**config.mk**
```make
export PLATFORM = ihp-sg13g2
export DESIGN_NAME = sfpu_mul_arb
export DESIGN_NICKNAME = d
export VERILOG_FILES = /design/src/rtl/sfpu_mul_arb.sv
export SDC_FILE = /design/constraint.sdc
export NUM_CORES = 1
export LEC_CHECK = 0
export BUFFER_PORTS_ARGS = -buffer_cell sg13g2_buf_4
export CORE_ASPECT_RATIO = 1.5
export CORE_MARGIN = 25
export CORE_UTILIZATION = 40
export CTS_BUF_LIST = sg13g2_buf_8
export DETAILED_ROUTE_END_ITERATION = 6
export PLACE_DENSITY = 0.69
export SKIP_CTS_REPAIR_TIMING = 1
export SLEW_MARGIN = 20
export SYNTH_ARGS = -nofsm -noshare
export SYNTH_HDL_FRONTEND = slang
export SYNTH_SLANG_ARGS = --single-unit
```
**constraint.sdc**
```tcl
create_clock -name clk -period 1 [get_ports clk]
set_input_delay 0.1 -clock clk [delete_from_list [all_inputs] [get_ports clk]]
set_output_delay 0.1 -clock clk [all_outputs]
set_load 0.01 [all_outputs]
```
**src/rtl/sfpu_mul_arb.sv**
```systemverilog
// Arbiter and sequencer for the shared 24x24 FPU multiplier. It grants one of two clients,
// drives the DSP from registered operands for LAT cycles, then returns the registered product.
module sfpu_mul_arb #(
  parameter int LAT = 1,
  parameter bit RR  = 1'b1
) (
  input  logic        clk,
  input  logic        rst_n,
  input  logic        req0,
  input  logic [23:0] a0,
  input  logic [23:0] b0,
  output logic        ack0,
  output logic        vld0,
  input  logic        req1,
  input  logic [23:0] a1,
  input  logic [23:0] b1,
  output logic        ack1,
  output logic        vld1,
  output logic [47:0] p_out,
  output logic        busy,
  output logic        gnt_id,
  output logic [23:0] mul_a,
  output logic [23:0] mul_b,
  input  logic [47:0] mul_p
);

  localparam logic [0:0] IDLE     = 1'b0;
  localparam logic [0:0] MUL      = 1'b1;
  localparam logic [1:0] CNT_INIT = 2'(LAT - 1);

  logic [0:0] state;
  logic [1:0] cnt;
  logic       last;
  logic       any_req;
  logic       win;

  assign any_req = req0 | req1;

  // On a tie, round-robin favours whoever did not win last; fixed priority favours requester 0.
  always_comb begin
    win = 1'b0;
    if (req0 && req1) begin
      win = RR ? ~last : 1'b0;
    end else begin
      win = req1;
    end
  end

  always_ff @(posedge clk or negedge rst_n) begin
    if (!rst_n) begin
      state  <= IDLE;
      cnt    <= 2'd0;
      last   <= 1'b1;
      busy   <= 1'b0;
      gnt_id <= 1'b0;
      ack0   <= 1'b0;
      ack1   <= 1'b0;
      vld0   <= 1'b0;
      vld1   <= 1'b0;
      p_out  <= 48'd0;
      mul_a  <= 24'd0;
      mul_b  <= 24'd0;
    end else begin
      ack0 <= 1'b0;
      ack1 <= 1'b0;
      vld0 <= 1'b0;
      vld1 <= 1'b0;
      if (state == IDLE) begin
        if (any_req) begin
          state  <= MUL;
          busy   <= 1'b1;
          cnt    <= CNT_INIT;
          gnt_id <= win;
          last   <= win;
          mul_a  <= win ? a1 : a0;
          mul_b  <= win ? b1 : b0;
          ack0   <= ~win;
          ack1   <= win;
        end
      end else begin
        // The capture edge never grants, so a still-held request waits one more cycle.
        if (cnt != 2'd0) begin
          cnt <= cnt - 2'd1;
        end else begin
          p_out <= mul_p;
          vld0  <= ~gnt_id;
          vld1  <= gnt_id;
          busy  <= 1'b0;
          state <= IDLE;
        end
      end
    end
  end

endmodule

```
==> flow_metrics.py, run 1 <==
metrics = {
    "synthesis": {
        "syn_nets": 560,
        "yosys_most_used_dff": "dfrbpq_1",
        "synth_top_area_frac": 0.6019,
        "synthDistinctLibCells": 24,
        "syn-mean-instance-area_um2": 20.94,
        "ys.warnings.count": 1,
        "yosysSeqAreaShare": 0.6019,
        "ys_ff_latch": 106,
        "syn_inst": 412,
        "yosys.area.top_type": "dfrbpq_1",
        "yosys-top-cells-area": "dfrbpq_1 (60%), nand3_1 (15%), mux2_1 (10%)",
        "synth_area_um2": 8627,
    },
    "floorplanning": {
        "nWellTaps": 0,
        "core-area_um2": 21150,
        "num_rows": 47,
        "dieWidth_um": 169.9,
        "start_util": 0.4079,
        "boundaryPins": 250,
        "die_h_um": 229.9,
        "die-area_um2": 39060,
    },
    "placed_design": {
        "portBuffers": 249,
        "gp_congestion": 0.6388,
        "hpwl_um": 21710,
        "post-place-ws_ns": 0.03321,
        "postPlaceCellArea_um2": 12590,
        "dp.cells": 705,
    },
    "critical_path": {
        "startpoint": "cnt[0]",
        "worstRegToRegCells": 5,
        "r2r_end": "p_out[32]",
        "crit_slowest_cell": "dfrbpq_1",
        "end_kind": "flop",
        "reg2reg_slack_ns": 0.06,
        "reg2reg_from": "cnt[0]",
        "path_buf_inv": 2,
        "start_kind": "flop",
        "critPathTopFamily": "simple AND/OR/NAND/NOR gates",
        "path_max_fanout": 8,
        "cp.required_ns": 1.11,
        "path_cells": "nand2b_2, nor2_2, buf_8, buf_4, mux2_1",
        "slowest_delay_ns": 0.18,
        "critPathArrivalTime_ns": 1.05,
        "critPathKind": "reg2reg",
    },
    "clock_network": {
        "root_buffer": "buf_8",
        "clk_pin_slew_ns": 0.03,
        "cts_inserted_buffers": 17,
        "cts_max_level": 4,
        "tritoncts": "built",
        "clk_latency_ns": 0.23,
        "clkSinkCount": 106,
        "cts_max_path_buffers": 2,
    },
    "outcome": {
        "failed_checks": "max-fanout violations",
        "outcome": "finished with violations",
    },
    "global_route": {
        "grt_pass1_wl_um": 36800,
        "track_usage": 0.08764,
        "grt_pass1_vias": 4654,
        "grt_overflow": 0,
        "antenna_found_initial": 0,
        "grt_max_degree": 17,
    },
    "pwr": {
        "powerDensity_nw_per_um2": 1388,
        "combPwrFrac": 0.367,
        "leakage_nw": 623.7,
        "seqPwrFrac": 0.509,
        "power_mw": 18.17,
        "switching_share": 0.2501,
        "ir_worst_vdd_uv": 17300,
        "internal-power_mw": 13.62,
        "clock_power_share": 0.124,
        "p_sw_mw": 4.544,
    },
    "timing": {
        "hold_violations": 0,
        "fmax_ghz": 1.065,
        "finalCriticalPeriod_ns": 0.9391,
        "setup_tns_ns": 0,
        "setup_slack_ns": 0.06088,
        "clock_skew_ns": 0.003823,
        "max_slew_margin": 0.9122,
        "fin_crit_sh": 0.9391,
        "setup_viol": 0,
        "hold_ws_ns": 0.04609,
        "tightest_slew_ns": 0.2202,
        "drv_fanout": 1,
        "finalMaxSlewViolations": 0,
    },
    "hold_path": {
        "min_from": "b0[10]",
        "hold_path_class": "in2reg",
        "whs_endpoint": "mul_b[10]",
        "worstHoldPathCells": 3,
    },
    "route": {
        "finalWirelength_um": 25260,
        "via_count": 4252,
        "vias_per_cell": 5.793,
        "drt_first_pass_iters": 4,
        "wire_per_inst_um": 34.42,
        "drcViolationCount": 0,
        "drt_iter0_markers": 177,
        "ant_nets": 0,
    },
    "final_layout": {
        "final_area_um2": 13090,
        "mostFrequentLayoutCells": "buf_4 (255), nand3_1 (138), dfrbpq_1 (106), o21ai_1 (50), mux2_1 (48)",
        "nFillCells": 1072,
        "drive_gt1_frac": 0.4305,
        "layout.cells.non_filler": 734,
        "area_delta_synth_final_pct": 51.74,
        "multi_input_area_um2": 2840,
        "layout_commonest_cell": "buf_4",
        "seq_area_um2": 5193,
        "diodes": 0,
        "fin_util": 0.6190,
        "nets": 878,
    },
    "flow_run": {
        "cap_violations": 0,
    },
}
-- flip-flops by register name (all words and copies together), names as in the netlist --
signal	cells
p_out	48
mul_a	24
mul_b	24
cnt	2
ack0	1
ack1	1
busy	1
gnt_id	1
last	1
state	1
vld0	1
vld1	1
-- Yosys cell counts, types with 3 or more instances --
cell and n:
and2_1 5, buf_16 5, buf_1 13, buf_8 3, mux2_1 48, buf_2 16, dfrbpq_1 106, o21ai_1 50
inv_1 6, nand3_1 138
-- layer usage --
layer / vias to the layer above / track usage / wire length, µm / part of all wire
Metal3: 83 / 0.1507 / 12480 / 0.49
Metal5: - / 0 / 0 / 0
Metal1: 2205 / - / - / -
Metal2: 1964 / 0.2042 / 12430 / 0.49
Metal4: 0 / 0.001283 / 356 / 0.014
-- cells by family after synthesis --
family                 share of synthesized area
AO/OA/AOI/OAI                            0.06140
multiplexers                              0.1009
flip-flops                                0.6019
buffers and inverters                    0.06940
AND/OR/NAND/NOR                           0.1664
-- power groups by stage --
stage | combinational, mW | clock (mW) | sequential, mW
final | 6.67 | 2.26 | 9.25
after CTS | 6.67 | 2.31 | 9.27
after detailed placement | 6.65 | 0 | 9.32
after global routing | 7.18 | 2.46 | 9.41
after floorplan | 2.81 | 0 | 9.48
after global placement | 6.52 | 0 | 9.27
-- worst max path at each step --
stage | endpoint | slack, ns | cells after the start
finish | p_out[32] | 0.06 | 5
global route | mul_a[10] | -0.01 | 6
CTS | p_out[21] | 0.03 | 5
detailed placement | p_out[33] | 0.03 | 5
global placement | p_out[6] | 0.06 | 5
floorplan | p_out[0] | 0.16 | 6
-- layout make-up --
cell class,instances,area share
Sequential cell,106,0.3967
Timing Repair Buffer,338,0.3508
Multi-Input combinational cell,261,0.2169
Clock buffer,17,0.03063
Clock inverter,6,0.002495
Inverter,6,0.002495
-- tightest hold or removal path, cell delays in order --
cell and delay [ns]:
buf_4 0.06, nand3_1 0.03, nand3_1 0.05
Power figures use the tool's default switching activity.
==> run 2: changes to the inputs <==
PLACE_DENSITY = 0.72   (was 0.69)
clock period = 0.85 ns   (was 1 ns; I/O delays follow)
==> flow_metrics.py, run 2 (same netlist as run 1, synthesis figures left out) <==
metrics = {
    "outcome": {
        "outcome": "finished with violations",
        "failed_checks": "max-fanout violations, negative setup slack",
    },
    "final_layout": {
        "nFillCells": 958,
        "layout_commonest_cell": "buf_4",
        "largest_register_ff_count": 48,
        "top_regs": "p_out: 48 flops, mul_a: 24 flops, mul_b: 24 flops",
        "diodes": 0,
        "mostFrequentLayoutCells": "buf_4 (264), nand3_1 (138), dfrbpq_1 (104), o21ai_1 (50), mux2_1 (48)",
        "drive_gt1_frac": 0.4577,
        "final_area_um2": 13810,
        "largest-register": "p_out",
        "nets": 900,
        "fin_util": 0.6531,
        "area_delta_synth_final_pct": 60.10,
    },
    "timing": {
        "finalCriticalPeriod_ns": 0.8996,
        "finalMaxSlewViolations": 0,
        "max_slew_margin": 0.9074,
        "setup_viol": 76,
        "hold_violations": 0,
        "fin_crit_sh": 1.058,
        "grt_setup_unrepaired": "yes",
        "setup_tns_ns": -2.073,
        "clock_skew_ns": 0.003167,
        "setup_slack_ns": -0.04961,
        "tightest_slew_ns": 0.2321,
        "drv_fanout": 1,
        "fmax_ghz": 1.112,
    },
    "floorplanning": {
        "die_h_um": 229.9,
        "start_util": 0.4079,
        "boundaryPins": 250,
        "core-area_um2": 21150,
        "nWellTaps": 0,
        "dieWidth_um": 169.9,
        "num_rows": 47,
        "die-area_um2": 39060,
    },
    "clock_network": {
        "clkSinkCount": 106,
        "tritoncts": "built",
        "clk_pin_slew_ns": 0.03,
        "cts_max_level": 4,
        "clk_latency_ns": 0.23,
        "cts_inserted_buffers": 17,
        "cts_max_path_buffers": 2,
        "root_buffer": "buf_8",
    },
    "critical_path": {
        "critPathKind": "reg2reg",
        "critPathTopFamily": "simple AND/OR/NAND/NOR gates",
        "startpoint": "cnt[0]",
        "start_kind": "flop",
        "crit_slowest_cell": "dfrbpq_1",
        "reg2reg_slack_ns": -0.05,
        "critPathArrivalTime_ns": 1.01,
        "path_buf_inv": 2,
        "path_cells": "nand2b_2, nor2_2, buf_8, buf_16, mux2_1",
        "reg2reg_from": "cnt[0]",
        "end_kind": "flop",
        "cp.required_ns": 0.96,
        "path_max_fanout": 8,
        "slowest_delay_ns": 0.17,
    },
    "route": {
        "drt_first_pass_iters": 4,
        "via_count": 4438,
        "drcViolationCount": 0,
        "drt_iter0_markers": 269,
        "wire_per_inst_um": 34.42,
        "ant_nets": 0,
        "finalWirelength_um": 26020,
        "vias_per_cell": 5.870,
    },
    "placed_design": {
        "hpwl_um": 21700,
        "postPlaceCellArea_um2": 12800,
        "gp_congestion": 0.6305,
        "portBuffers": 249,
        "post-place-ws_ns": -0.2203,
    },
    "global_route": {
        "grt_pass1_vias": 4770,
        "grt_overflow": 0,
        "antenna_found_initial": 0,
        "grt_pass1_wl_um": 37320,
        "grt_max_degree": 17,
        "track_usage": 0.08889,
    },
    "pwr": {
        "powerDensity_nw_per_um2": 1630,
        "ir_worst_vdd_uv": 20990,
        "leakage_nw": 612.9,
    },
    "hold_path": {
        "hold_path_class": "in2reg",
        "min_from": "a0[23]",
    },
    "flow_run": {
        "cap_violations": 0,
    },
}
run 2: cell count changes in the layout (fill, tap and decap cells not counted):
cell / change
nand2_2: -1
dfrbpq_2: +2
buf_8: +9
dfrbpq_1: -2
buf_16: +9
or2_1: -1
buf_1: -5
or2_2: +1
nand2b_2: +1
nand2_1: +1
buf_4: +9
nand2b_1: -1
run 2: final cells by class:
| type | instances | area (µm²) | share of cell area |
|---|---|---|---|
| Timing Repair Buffer | 360 | 5307 | 0.3842 |
| Sequential cell | 106 | 5196 | 0.3762 |
| Multi-Input combinational cell | 261 | 2843 | 0.2058 |
| Clock buffer | 17 | 401.0 | 0.02903 |
| Clock inverter | 6 | 32.66 | 0.002364 |
| Inverter | 6 | 32.66 | 0.002364 |
run 2: layer usage:
layer | wire [µm] | part of all wire | global-route usage | vias up
Metal1 | - | - | - | 2249
Metal2 | 12610 | 0.48 | 0.2043 | 2084
Metal3 | 12920 | 0.50 | 0.1557 | 105
Metal4 | 483 | 0.019 | 0.0003499 | 0
Metal5 | 0 | 0 | 0 | -
run 2: power breakdown:
part           total (mW)  switching, mW  internal [mW]
Sequential           10.9          0.939           9.99
Clock                2.67           1.19           1.48
Combinational        8.92           3.45           5.47
run 2: path summary, 6_finish.rpt:
| kind | cells past startpoint | to |
|---|---|---|
| min reg2reg | 2 | mul_a[23] |
| max reg2reg | 5 | p_out[6] |
| max in group asynchronous | 4 | p_out[42] |
| min | 3 | mul_a[23] |
| min in group asynchronous | 1 | p_out[5] |
| max | 5 | p_out[6] |
run 2: per-stage QoR:
stage | hold WS [ns] | power [mW] | instances
after detailed placement | 0.2687 | 19.06 | 714
final | 0.02735 | 22.52 | 756
after floorplan | 0.1820 | 14.46 | 412
after global routing | 0.01532 | 23.57 | 756
after CTS | 0.01558 | 21.76 | 737
after global placement | 0.2653 | 18.85 | 712
run 2: tightest hold or removal path: cells and delay by family:
family / cells / cell delay [ns]
compound gates: 2 / 0.09
buf+inv: 1 / 0.06
